`src/rtl/dmem_port_arbiter.sv`:
```
// rtl/dmem_port_arbiter.sv - two-port data-memory arbiter with branch squash (option: DMEM_ARB_ROUND_ROBIN_EN)
module dmem_port_arbiter (
  input  logic        clk,
  input  logic        rst_n,
  input  logic        branch,
  input  logic        req0_valid,
  input  logic [31:0] req0_addr,
  input  logic [3:0]  req0_rmask,
  input  logic [3:0]  req0_wmask,
  input  logic [31:0] req0_wdata,
  output logic        req0_gnt,
  output logic        req0_resp,
  output logic [31:0] req0_rdata,
  input  logic        req1_valid,
  input  logic [31:0] req1_addr,
  input  logic [3:0]  req1_rmask,
  input  logic [3:0]  req1_wmask,
  input  logic [31:0] req1_wdata,
  output logic        req1_gnt,
  output logic        req1_resp,
  output logic [31:0] req1_rdata,
  output logic [31:0] dmem_addr,
  output logic [3:0]  dmem_rmask,
  output logic [3:0]  dmem_wmask,
  output logic [31:0] dmem_wdata,
  input  logic [31:0] dmem_rdata,
  input  logic        dmem_resp,
  output logic        arb_busy
);

  localparam logic [1:0] ST_IDLE  = 2'd0;
  localparam logic [1:0] ST_BUSY  = 2'd1;
  localparam logic [1:0] ST_DRAIN = 2'd2;

  logic [1:0]  state;
  logic        owner;      // port of the access in flight (or of the pending zero-mask resp)
  logic        zm_pend;    // zero-mask grant last cycle: respond now, block new grants
  logic        cand0;
  logic        cand1;
  logic        can_grant;
  logic        grant_any;
  logic        winner;
  logic [31:0] sel_addr;
  logic [3:0]  sel_rmask;
  logic [3:0]  sel_wmask;
  logic [31:0] sel_wdata;
  logic        sel_zero;
  logic        busy_resp0;
  logic        busy_resp1;

`ifdef DMEM_ARB_ROUND_ROBIN_EN
  logic        rr_ptr;     // port preferred on the next tie
`endif

  // Arbitration: speculative port 0 is masked during a flush; tie broken by RR or fixed priority
  always_comb begin
    cand0     = req0_valid & ~branch;
    cand1     = req1_valid;
    can_grant = rst_n & (state == ST_IDLE) & ~zm_pend;
    grant_any = can_grant & (cand0 | cand1);
`ifdef DMEM_ARB_ROUND_ROBIN_EN
    winner    = (cand0 & cand1) ? rr_ptr : cand1;
`else
    winner    = cand1;
`endif
    sel_addr  = winner ? req1_addr  : req0_addr;
    sel_rmask = winner ? req1_rmask : req0_rmask;
    sel_wmask = winner ? req1_wmask : req0_wmask;
    sel_wdata = winner ? req1_wdata : req0_wdata;
    sel_zero  = (sel_rmask == 4'h0) && (sel_wmask == 4'h0);
  end

  // Grant and response pulses; a flush suppresses any port-0 completion in the same cycle
  always_comb begin
    busy_resp0 = (state == ST_BUSY) & dmem_resp & ~owner & ~branch;
    busy_resp1 = (state == ST_BUSY) & dmem_resp & owner;
    req0_gnt   = grant_any & ~winner;
    req1_gnt   = grant_any & winner;
    req0_resp  = busy_resp0 | (zm_pend & ~owner & ~branch);
    req1_resp  = busy_resp1 | (zm_pend & owner);
    req0_rdata = busy_resp0 ? dmem_rdata : 32'h0;
    req1_rdata = busy_resp1 ? dmem_rdata : 32'h0;
    arb_busy   = (state != ST_IDLE);
  end

  // State machine and registered memory-side request
  always_ff @(posedge clk or negedge rst_n) begin
    if (!rst_n) begin
      state      <= ST_IDLE;
      owner      <= 1'b0;
      zm_pend    <= 1'b0;
      dmem_addr  <= 32'h0;
      dmem_rmask <= 4'h0;
      dmem_wmask <= 4'h0;
      dmem_wdata <= 32'h0;
`ifdef DMEM_ARB_ROUND_ROBIN_EN
      rr_ptr     <= 1'b0;
`endif
    end else begin
      zm_pend <= 1'b0;
      case (state)
        ST_IDLE: begin
          if (grant_any) begin
            owner <= winner;
`ifdef DMEM_ARB_ROUND_ROBIN_EN
            rr_ptr <= ~winner;
`endif
            if (sel_zero) begin
              zm_pend <= 1'b1;
            end else begin
              dmem_addr  <= sel_addr;
              dmem_rmask <= sel_rmask;
              dmem_wmask <= sel_wmask;
              dmem_wdata <= sel_wdata;
              state      <= ST_BUSY;
            end
          end
        end
        ST_BUSY: begin
          if (dmem_resp) begin
            dmem_addr  <= 32'h0;
            dmem_rmask <= 4'h0;
            dmem_wmask <= 4'h0;
            dmem_wdata <= 32'h0;
            state      <= ST_IDLE;
          end else if (branch && !owner) begin
            state <= ST_DRAIN;
          end
        end
        ST_DRAIN: begin
          if (dmem_resp) begin
            dmem_addr  <= 32'h0;
            dmem_rmask <= 4'h0;
            dmem_wmask <= 4'h0;
            dmem_wdata <= 32'h0;
            state      <= ST_IDLE;
          end
        end
        default: begin
          dmem_addr  <= 32'h0;
          dmem_rmask <= 4'h0;
          dmem_wmask <= 4'h0;
          dmem_wdata <= 32'h0;
          state      <= ST_IDLE;
        end
      endcase
    end
  end

endmodule

```
`config.mk`:
```
export PLATFORM = asap7
export DESIGN_NAME = dmem_port_arbiter
export DESIGN_NICKNAME = d
export VERILOG_FILES = /design/src/rtl/dmem_port_arbiter.sv
export SDC_FILE = /design/constraint.sdc
export NUM_CORES = 1
export LEC_CHECK = 0
export ABC_AREA = 1
export BUFFER_PORTS_ARGS = -buffer_cell BUFx2_ASAP7_75t_R
export CORE_ASPECT_RATIO = 0.8
export CORE_UTILIZATION = 54
export CORNER = WC
export CTS_BUF_LIST = BUFx4_ASAP7_75t_R BUFx8_ASAP7_75t_R BUFx16f_ASAP7_75t_R
export DETAILED_ROUTE_END_ITERATION = 10
export PLACE_DENSITY_LB_ADDON = 0.12
export SYNTH_ARGS = -nofsm -noshare
export SYNTH_HDL_FRONTEND = slang
export SYNTH_SLANG_ARGS = --single-unit
```
`constraint.sdc`:
```
# times in ps, capacitances in fF
create_clock -name clk -period 800 [get_ports clk]
set_input_delay 160 -clock clk [delete_from_list [all_inputs] [get_ports clk]]
set_output_delay 160 -clock clk [all_outputs]
set_load 1 [all_outputs]
```
[Word-level counts from Yosys, hierarchy flattened]
Cells that the tools add are included.
Cells by class
  add/sub/neg operators: 0
  $mul: 0
  div/mod/pow operators: 0
  magnitude comparators: 0
  equal/unequal tests: 7
  shift-type cells: 0
  muxes and demuxes: 29
  bitwise gates (word level): 20
  reduce and logical (&&, ||, !) cells: 11
Operators by type and width (count)
  $mux W32: 9
  $pmux W32 S2: 2
  $mux W4: 7
  $pmux W4 S2: 2
  $and A1 B1 Y1: 13
  $mux W2: 5
  $logic_not A4 Y1: 2
  $ne A2 B2 Y1 const B: 3
  $pmux W2 S3: 1
  $not A1 Y1: 4
  $reduce_and A4 Y1: 1
  $mux W1: 3
  $ne A3 B2 Y1 const B: 1
  $or A1 B1 Y1: 3
  $reduce_and A3 Y1: 1
  $eq A2 B1 Y1 const B: 1
  $eq A2 B2 Y1 const B: 1
  $logic_and A1 B1 Y1: 2
  $logic_not A2 Y1: 1
  $ne A2 B1 Y1 const B: 1
  $reduce_and A2 Y1: 1
  $reduce_bool A2 Y1: 1
  $reduce_or A2 Y1: 1
  $logic_not A1 Y1: 1
Storage, ports and cells
  register bits: 76
  latch bits: 0
  RAM bits: 0
  bits in read-only memories: 0
  input port bits: 182
  logic and storage cells: 74
  memories: 0

[Depth between registers and ports, before layout]
Gate-level depths: netlist of run 1.
  depth after elaboration: 6
  mapped depth: 12
  depth with buffers taken out: 9

[Worst setup path before layout of run 1]
No wires, ideal clock.
  path kind: input -> output
  start: input dmem_resp
  end: output req0_rdata[10]
  arrival time: 351.7 ps
  slack: 288.3 ps
  stages: 5
  path buffers: 1
  path through: INVx1 > OR3x1 > NOR2x1 > BUFx2 > AND2x2
On the way
  cells in the longest elaborated chain, start to end: 4
RTL lines
  from (decl): line 27  | input logic dmem_resp,
  $and A1 B1 Y1 (3 in series): line 75  | busy_resp0 = (state == ST_BUSY) & dmem_resp & ~owner & ~branch;
  $mux W32: line 81  | req0_rdata = busy_resp0 ? dmem_rdata : 32'h0;
  to (decl): line 13  | output logic [31:0] req0_rdata,
Every way passes these cells.

[Worst setup path in the final report of run 1]
  start: register state[1]
  end: output req1_rdata[11]
On the way
  cells in the longest elaborated chain, start to end: 4
RTL lines
  from (decl): line 35  | logic [1:0] state;
  from (signal assigned): line 89  | state <= ST_IDLE;
  from (signal assigned): line 115  | state <= ST_BUSY;
  from (signal assigned): line 125  | state <= ST_IDLE;
  $eq A2 B1 Y1: line 76  | busy_resp1 = (state == ST_BUSY) & dmem_resp & owner;
  $and A1 B1 Y1 (2 in series): line 76
  $mux W32: line 82  | req1_rdata = busy_resp1 ? dmem_rdata : 32'h0;
  to (decl): line 21  | output logic [31:0] req1_rdata,
Every way passes these cells.

==> results by group, run 1 <==
Critical path
  – Top cell by count, worst path: BUFx2_ASAP7_75t_R
  – Max Fanout on Critical Path: 32
  – Cells along the critical path: INVx1 > OR3x1 > NOR2x1 > BUFx2 > AND2x2 > BUFx2
  – Path depth of the worst reg2reg path: 8
  – Data required, critical path: 640 ps
  – Number of cells on the critical path: 6
  – CP arrival: 505 ps
  – Critical path class: reg2out
  – CP peak stage delay: 113 ps
  – Crit. End Element: primary output
  – R2R Path Start: state[1]
  – Cell with the biggest individual delay on the critical path: DFFASRHQNx1_ASAP7_75t_R
  – Launching element type of the critical path: flip-flop
  – Critical path startpoint: state[1]
  – Worst path top cell family by delay: buffers and inverters
  – Buffers & Inverters on Critical Path: 3

Global routing
  – Congestion Overflow GR: 0
  – First-pass GRT wire length: 3470 um
  – Via count of the first global-routing pass: 6975
  – Overall global routing resource usage: 11.7%
  – Pin count of the biggest net entering global routing: 74

Timing
  – Worst-margin pin slew: 253 ps
  – Final count of negative-setup-slack endpoints: 0
  – Number of hold violations in the final report: 0
  – Worst max-slew margin expressed relative to the limit: 20.9%
  – Max frequency: 1500 MHz
  – Final max-slew violation count: 0
  – Final critical path time including I/O delays and setup: 665 ps
  – Unrepaired setup endpoints after global routing: no
  – Post-route setup slack: 135 ps
  – Setup skew after layout: 4.60 ps
  – Final clock period utilization by the worst path: 83.1%
  – Sum Neg Setup Slack: 0 ps

Detailed routing
  – Residual DRC count: 0
  – WL per Instance: 1.86 um
  – Detailed router's first-iteration violation count: 115
  – Post-detailed-route via-to-cell ratio: 6.36
  – Vias after detailed routing: 7441
  – Post-route ant nets: 0
  – Wire length reported by the detailed router: 2180 um
  – Number of detailed-routing iterations run before antenna repair: 3

Logic synthesis
  – Area share of the largest cell type after synthesis: 31.2%
  – Most frequently used flop master after synthesis: DFFASRHQNx1_ASAP7_75t_R
  – Number of synthesis warnings: 1
  – Distinct cell type count after synthesis: 21
  – Cells after Synth: 713
  – Largest cells by area after synthesis: DFFASRHQNx1_ASAP7_75t_R (31%), OA21x2_ASAP7_75t_R (14%), NAND2x2_ASAP7_75t_R (12%), OAI21x1_ASAP7_75t_R (10%), NAND2x1_ASAP7_75t_R (8.4%)
  – Post-synthesis compound-gate area fraction: 25.5%
  – Synth Register Bits: 76
  – Largest area contributor in the synthesized netlist: DFFASRHQNx1_ASAP7_75t_R
  – Area share of fa/ha/maj cells after synthesis: 0%
  – Share of the yosys chip area belonging to registers: 31.2%
  – Dominant combinational cell family by area after synthesis: simple AND/OR/NAND/NOR gates
  – Synth top cells by count: OA21x2_ASAP7_75t_R (128), INVx1_ASAP7_75t_R (91), NAND2x1_ASAP7_75t_R (89)
  – Netlist area before placement: 92.4 sq um
  – Simple-gate area share of the yosys netlist: 31.0%
  – Mean post-synth cell area: 0.130 sq um
  – Most used standard cell by instance count after synthesis: OA21x2_ASAP7_75t_R
  – XOR/XNOR share of the synthesized area: 0%
  – Async set-reset flop share out of synthesis: 100%

Power
  – Areal power density over the cells: 5230 nW/um^2
  – Power consumption: 0.614 mW
  – Max IR drop VDD: 0.00321 V
  – Leak pwr: 1340 nW

Place
  – Weighted congestion at the end of routability-driven global placement: 0.588
  – Sum of net half-perimeters after detailed placement: 1700 um
  – Pre-CTS worst setup slack: 88.1 ps
  – Area after detailed placement: 116 sq um
  – Port Buffers: 322

Finish
  – Fraction of final layout cells with drive strength greater than 1: 58.7%
  – Final design instance area without fill: 117 sq um
  – Layout-stage area growth over the synthesis result: 27.0%
  – Net count of the finished layout: 1261
  – Antenna Cells: 0

CTS
  – Number of buffers added by the clock tree synthesis step: 9
  – CTS tree: done
  – Clock latency on the worst-skew pair: 92 ps
  – # clock sinks: 76
  – Post CTS Setup Buffer Count: 0
  – Clk slew on worst S/H paths: 34 ps
  – H-tree depth reported by CTS: 3
  – Clock root buffer: BUFx4_ASAP7_75t_R
  – Post-cts hold buffer count: 0
  – Number of gates resized after cts: 0
  – Clock Path Buffers: 2

Floorplanning
  – Die height: 13.7 um
  – Die Span X: 16.6 um
  – Initial Utilization: 54.6%
  – Die ar.: 228 sq um
  – IO Count: 323
  – Floorplan Core Area: 169 sq um
  – Row Count: 43

Status
  – Status: finished, final reports clean

Hold path
  – Worst min-delay path class: in2async

Run
  – Number of max-cap violations: 0
## layout by cell type (no fill, tap or decap)
cell | netlist | routed
BUFx2_ASAP7_75t_R | 26 | 325
OR2x2_ASAP7_75t_R | 1 | 1
BUFx8_ASAP7_75t_R | 1 | 3
AO21x1_ASAP7_75t_R | 2 | 2
NAND2x2_ASAP7_75t_R | 75 | 75
INVx2_ASAP7_75t_R | 0 | 3
BUFx6f_ASAP7_75t_R | 10 | 3
AND3x1_ASAP7_75t_R | 1 | 1
BUFx4_ASAP7_75t_R | 0 | 10
BUFx5_ASAP7_75t_R | 0 | 1
DFFASRHQNx1_ASAP7_75t_R | 76 | 76
AND2x2_ASAP7_75t_R | 71 | 71
NOR2x2_ASAP7_75t_R | 8 | 8
AOI21x1_ASAP7_75t_R | 5 | 5
OR3x1_ASAP7_75t_R | 3 | 3
OAI21x1_ASAP7_75t_R | 82 | 82
OAI22x1_ASAP7_75t_R | 1 | 1
NOR2x1_ASAP7_75t_R | 24 | 24
INVx3_ASAP7_75t_R | 0 | 3
NAND2x1_ASAP7_75t_R | 89 | 89
OA21x2_ASAP7_75t_R | 128 | 128
TIEHIx1_ASAP7_75t_R | 1 | 76
INVx1_ASAP7_75t_R | 91 | 89
BUFx3_ASAP7_75t_R | 5 | 5
## area by class of cell
| class | instances | area [sq um] |
|---|---|---|
| clock buffers | 12 | 1.44 |
| clock inverters | 4 | 0.262 |
| fillers | 1036 | 51.9 |
| inverters | 91 | 4.02 |
| multi-input cells | 490 | 52.2 |
| flip-flops and latches | 76 | 28.8 |
| well taps | 86 | 2.51 |
| tie cells | 76 | 3.32 |
| repair buffers | 335 | 24.8 |
## cells by family after synthesis
group                  Yosys count
flip-flops                      76
AO/OA/AOI/OAI                  218
other                            1
buffers and inverters          146
AND/OR/NAND/NOR                272
## state kept, by name, summed over array words and instances (netlist names)
register	count
dmem_addr	32
dmem_wdata	32
dmem_rmask	4
dmem_wmask	4
state	2
owner	1
zm_pend	1
## path summary, 6_finish.rpt
check | to | slack [ps]
min | dmem_wdata[8] | 54
min reg2reg | dmem_addr[13] | 96
max reg2reg | dmem_addr[23] | 158
min in group clk | dmem_addr[13] | 96
max in group asynchronous | dmem_wdata[27] | 611
max | req1_rdata[11] | 135
## layer usage
metal	track usage, %	routed length, um
M2	25.8	770
M3	20.6	940
M4	6.56	311
M5	4.86	157
M6	0	0
M7	0	0
## report_power, final
part | switching [mW] | internal, mW
sequential | 0.0110 | 0.130
combinational | 0.233 | 0.181
clock | 0.0299 | 0.0270
## worst register-to-register path, stage delays in order (launching register included)
cell and delay (ps):
DFFASRHQNx1_ASAP7_75t_R 119, NAND2x1_ASAP7_75t_R 112, NOR2x1_ASAP7_75t_R 70, OAI21x1_ASAP7_75t_R 32
INVx1_ASAP7_75t_R 35, AOI21x1_ASAP7_75t_R 25, BUFx6f_ASAP7_75t_R 93, OAI21x1_ASAP7_75t_R 99
NAND2x2_ASAP7_75t_R 29
## through the flow
stage / hold slack (ps) / std cells / util (%)
6_report: 54.4 / 1170 / 69.3
5_1_grt: 47.3 / 1170 / 69.3
4_1_cts: 51.6 / 1170 / 69.3
3_5_place_dp: 97.5 / 1154 / 68.3
3_3_place_gp: 95.9 / 1154 / 68.3
2_1_floorplan: 93.6 / 788 / -
No activity file was read; power rests on OpenSTA's default activity.
==> inputs of run 2 (changes only) <==
Settings changed: CORE_UTILIZATION 54 to 45.
Clock period 800 ps to 571 ps, I/O delays scaled along.
==> results by group, run 2 (synthesis results as in run 1) <==
Status
  – Status: finished, final reports clean

Global routing
  – Global Route M3 Usage: 18.4%
  – Congestion Overflow GR: 0
  – Overall global routing resource usage: 10.3%
  – Global Route M4 Usage: 5.46%
  – Via count of the first global-routing pass: 7079
  – Pin count of the biggest net entering global routing: 70
  – Grt peak-use layer: M2
  – First-pass GRT wire length: 3520 um
  – Grt M2 use: 23.3%

Place
  – Cell count after placement: 1172
  – Sum of net half-perimeters after detailed placement: 1790 um
  – Pre-CTS worst setup slack: 18.3 ps
  – Area after detailed placement: 117 sq um
  – Weighted congestion at the end of routability-driven global placement: 0.569
  – Port Buffers: 322

Critical path
  – Cells along the critical path: INVx1 > OR2x2 > NOR2x1 > BUFx5 > AND2x2 > BUFx2
  – Data required, critical path: 457 ps
  – Crit. End Element: primary output
  – CP peak stage delay: 118 ps
  – Max Fanout on Critical Path: 32
  – Buffers & Inverters on Critical Path: 3
  – Cell with the biggest individual delay on the critical path: DFFASRHQNx1_ASAP7_75t_R
  – Worst path top cell family by delay: flip-flops
  – Critical path class: reg2out
  – Launching element type of the critical path: flip-flop
  – CP arrival: 432 ps

Timing
  – Setup skew after layout: 6.21 ps
  – Final critical path time including I/O delays and setup: 546 ps
  – Sum Neg Setup Slack: 0 ps
  – Unrepaired setup endpoints after global routing: no
  – Final max-slew violation count: 0
  – Max frequency: 1830 MHz
  – Post-route setup slack: 25.1 ps
  – Final count of negative-setup-slack endpoints: 0
  – Number of hold violations in the final report: 0
  – Final clock period utilization by the worst path: 95.6%
  – Post-Route Hold Slack: 44.7 ps
  – Worst-margin pin slew: 249 ps
  – Worst max-slew margin expressed relative to the limit: 22.3%

CTS
  – Post-cts hold buffer count: 0
  – Clock latency on the worst-skew pair: 93 ps
  – H-tree depth reported by CTS: 3
  – # clock sinks: 76
  – Clock Path Buffers: 2
  – CTS tree: done
  – Clock root buffer: BUFx4_ASAP7_75t_R
  – Number of buffers added by the clock tree synthesis step: 9
  – Clk slew on worst S/H paths: 38 ps

Power
  – Leak pwr: 1360 nW
  – Areal power density over the cells: 7280 nW/um^2
  – Max IR drop VDD: 0.00273 V

Detailed routing
  – Vias after detailed routing: 7351
  – Residual DRC count: 0
  – Post-detailed-route via-to-cell ratio: 6.18
  – Detailed router's first-iteration violation count: 186
  – WL per Instance: 1.92 um
  – Number of detailed-routing iterations run before antenna repair: 2
  – Post-route ant nets: 0
  – Wire length reported by the detailed router: 2280 um

Run
  – Number of max-cap violations: 0

Finish
  – Most frequent cells in the layout: BUFx2_ASAP7_75t_R (331), OA21x2_ASAP7_75t_R (128), INVx1_ASAP7_75t_R (89), NAND2x1_ASAP7_75t_R (89), OAI21x1_ASAP7_75t_R (82)
  – Fraction of final layout cells with drive strength greater than 1: 59.1%
  – Most common cell after layout, fill and taps aside: BUFx2_ASAP7_75t_R
  – Net count of the finished layout: 1273
  – Number of standard cells in the final layout excluding fillers: 1189
  – Antenna Cells: 0
  – Layout-stage area growth over the synthesis result: 28.3%
  – Final-layout fill cell count: 1225
  – Biggest registers after layout: dmem_addr x32, dmem_wdata x32
  – Final design instance area without fill: 119 sq um

Hold path
  – Worst min-delay path class: in2async

Floorplanning
  – Row Count: 47
  – Die height: 14.8 um
  – Die Span X: 18.0 um
  – Initial Utilization: 45.5%
  – Floorplan Core Area: 203 sq um
  – IO Count: 323
  – Die ar.: 267 sq um
## run 2: what timing repair did
item	4_1_cts	5_1_grt
setup buffers	1	1
pin swaps	0	0
resized for setup	2	2
hold endpoints to repair	0	0
setup endpoints to repair	64	64
## run 2: where the power goes
group	switching [mW]	internal [mW]	leakage [nW]
Combinational	0.332	0.258	1170
Clock	0.0456	0.0307	25.6
Sequential	0.0140	0.182	164
## run 2: area by class of cell
class	instances	area, sq um	share of cell area, %
Multi-Input combinational cell	490	52.2	44.0
Sequential cell	76	28.8	24.3
Timing Repair Buffer	347	26.0	21.9
Inverter	91	4.02	3.39
Tie cell	76	3.32	2.80
Tap cell	94	2.74	2.31
Clock buffer	10	1.09	0.922
Clock inverter	5	0.452	0.381
## run 2: metal layers
layer | up-vias | wire (um)
M1 | 2897 | -
M2 | 3761 | 838
M3 | 510 | 966
M4 | 183 | 315
M5 | 0 | 161
M6 | 0 | 0
M7 | - | 0
## run 2: through the flow
| stage | total power [mW] | util, % |
|---|---|---|
| 3_5_place_dp | 0.794 | 57.6 |
| 3_3_place_gp | 0.791 | 57.6 |
| 5_1_grt | 0.905 | 58.5 |
| 4_1_cts | 0.870 | 58.4 |
| 6_report | 0.863 | 58.5 |
| 2_1_floorplan | 0.734 | - |
## run 2: final timing paths
path                            cells after the start              to           from  slack, ps
worst min register to register                      3   dmem_rmask[1]  dmem_rmask[1]         96
max in group asynchronous                           3   dmem_addr[22]          rst_n        387
worst max-delay path                                6  req0_rdata[14]          owner         25
worst max register to register                     10  dmem_wdata[19]       state[0]         58
worst min-delay path                                2  dmem_wdata[15]          rst_n         45
min in group clk                                    3        state[0]         branch         69
==> inputs of run 3 (changes only) <==
Settings changed: PLACE_DENSITY from default to 0.79, PLACE_DENSITY_LB_ADDON 0.12 to default.
==> results by group, run 3 (synthesis results as in run 1) <==
Critical path
  – Crit. End Element: primary output
  – Worst path top cell family by delay: buffers and inverters
  – Cells along the critical path: INVx1 > OR2x2 > NOR2x1 > BUFx5 > AND2x2 > BUFx2
  – R2R Path Start: state[0]
  – Data required, critical path: 457 ps
  – Launching element type of the critical path: flip-flop
  – CP peak stage delay: 118 ps
  – Max Fanout on Critical Path: 32
  – Cell with the biggest individual delay on the critical path: DFFASRHQNx1_ASAP7_75t_R
  – Buffers & Inverters on Critical Path: 3
  – Critical path class: reg2out
  – Path depth of the worst reg2reg path: 10
  – Setup slack on the worst flop-to-flop path: 48 ps
  – Endpoint of the most critical register-to-register path: dmem_wdata[11]
  – CP arrival: 433 ps

Floorplanning
  – Floorplan Core Area: 203 sq um
  – Initial Utilization: 45.5%
  – Row Count: 47
  – IO Count: 323
  – Die Span X: 18.0 um
  – Die ar.: 267 sq um
  – Die height: 14.8 um

Hold path
  – Count of cells along the worst hold path: 3
  – Hold path start: branch
  – Min-Delay Endpoint: state[0]
  – Worst min-delay path class: in2reg

Detailed routing
  – Highest metal layer with signal wires: M5
  – WL per Instance: 1.95 um
  – Residual DRC count: 0
  – Post-detailed-route via-to-cell ratio: 6.28
  – M2 wire length: 810 um
  – M4 Wirelength: 388 um
  – Vias after detailed routing: 7459
  – DR WL M3: 944 um
  – Number of detailed-routing iterations run before antenna repair: 3
  – Wire length reported by the detailed router: 2320 um
  – Detailed router's first-iteration violation count: 100
  – Post-route ant nets: 0

CTS
  – CTS tree: done
  – Post-cts hold buffer count: 0
  – H-tree depth reported by CTS: 3
  – Number of buffers added by the clock tree synthesis step: 9
  – # clock sinks: 76
  – Clock root buffer: BUFx4_ASAP7_75t_R
  – Clk slew on worst S/H paths: 35 ps
  – Clock latency on the worst-skew pair: 92 ps
  – Clock Path Buffers: 2

Timing
  – Sum Neg Setup Slack: 0 ps
  – Final clock period utilization by the worst path: 95.8%
  – Setup skew after layout: 5.03 ps
  – Number of hold violations in the final report: 0
  – Max frequency: 1830 MHz
  – Unrepaired setup endpoints after global routing: no
  – Final max-slew violation count: 0
  – Final critical path time including I/O delays and setup: 547 ps
  – Worst max-slew margin expressed relative to the limit: 23.2%
  – Final count of negative-setup-slack endpoints: 0
  – Worst-margin pin slew: 246 ps

Finish
  – Final-layout fill cell count: 1144
  – Most common cell after layout, fill and taps aside: BUFx2_ASAP7_75t_R
  – Final design instance area without fill: 118 sq um
  – Biggest registers after layout: dmem_addr x32, dmem_wdata x32
  – Area taken by flip-flops and latches: 28.8 sq um
  – Most frequent cells in the layout: BUFx2_ASAP7_75t_R (329), OA21x2_ASAP7_75t_R (128), INVx1_ASAP7_75t_R (89), NAND2x1_ASAP7_75t_R (89), OAI21x1_ASAP7_75t_R (82)
  – Number of standard cells in the final layout excluding fillers: 1188
  – Layout-stage area growth over the synthesis result: 28.1%
  – Fraction of final layout cells with drive strength greater than 1: 59.0%
  – Net count of the finished layout: 1271
  – Antenna Cells: 0
  – Multi-input gate area: 52.2 sq um

Place
  – Weighted congestion at the end of routability-driven global placement: 0.557
  – Cell count after placement: 1170
  – Area after detailed placement: 117 sq um
  – Sum of net half-perimeters after detailed placement: 1830 um
  – Port Buffers: 322

Power
  – Max IR drop VDD: 0.00511 V
  – Areal power density over the cells: 7260 nW/um^2
  – Leak pwr: 1360 nW

Global routing
  – Pin count of the biggest net entering global routing: 45
  – First-pass GRT wire length: 3620 um
  – Overall global routing resource usage: 10.6%
  – Via count of the first global-routing pass: 7325
  – Congestion Overflow GR: 0

Run
  – Number of max-cap violations: 0

Status
  – Status: finished, final reports clean
## run 3: changes by cell type in the layout (fill, tap and decap cells not counted), sizes merged
| cell | previous run | this run |
|---|---|---|
| BUF | 357 | 354 |
| INV | 96 | 98 |
## run 3: cell type report
type	instances	share of cell area [%]
Inverter	91	3.41
Clock inverter	7	0.431
Clock buffer	9	0.776
Timing Repair Buffer	345	21.8
Tie cell	76	2.81
Sequential cell	76	24.3
Tap cell	94	2.32
Multi-Input combinational cell	490	44.1
## run 3: worst max-delay path by stage
| stage | startpoint | endpoint | slack (ps) | cells after the start |
|---|---|---|---|---|
| 2_1_floorplan | req1_valid | dmem_addr[0] | 131 | 12 |
| 3_3_place_gp | req1_valid | dmem_wdata[10] | 13 | 11 |
| 3_5_place_dp | req1_valid | dmem_wdata[26] | 6 | 11 |
| 4_1_cts | state[0] | req1_rdata[0] | 8 | 5 |
| 5_1_grt | state[0] | req0_rdata[25] | 2 | 5 |
| 6_report | owner | req0_rdata[25] | 24 | 6 |
## run 3: stage by stage
step	worst slack, ps	hold slack [ps]	util [%]	total power, mW
finish	24.2	68.4	58.3	0.859
global route	1.90	62.1	58.3	0.900
CTS	8.02	64.1	58.3	0.865
detailed placement	5.69	97.7	57.5	0.793
global placement	13.2	97.1	57.5	0.787
floorplan	131	86.0	-	0.734
## run 3: repair_timing
item                       CTS  global route
hold endpoints to repair     0             0
gates resized for setup      2             3
setup buffers                1             1
setup endpoints to repair   64            64
## run 3: routing by layer
metal,vias up,GRT usage (%)
M1,2894,-
M2,3779,23.6
M3,591,18.7
M4,195,6.31
M5,0,3.78
M6,0,0
M7,-,0
## run 3: power breakdown
part / switching, mW / internal (mW)
Sequential: 0.0142 / 0.182
Clock: 0.0453 / 0.0261
Combinational: 0.331 / 0.258
## run 3: tightest hold or removal path, stage by stage
cell and delay [ps]:
BUFx2_ASAP7_75t_R 24, AO21x1_ASAP7_75t_R 34, NAND2x1_ASAP7_75t_R 15
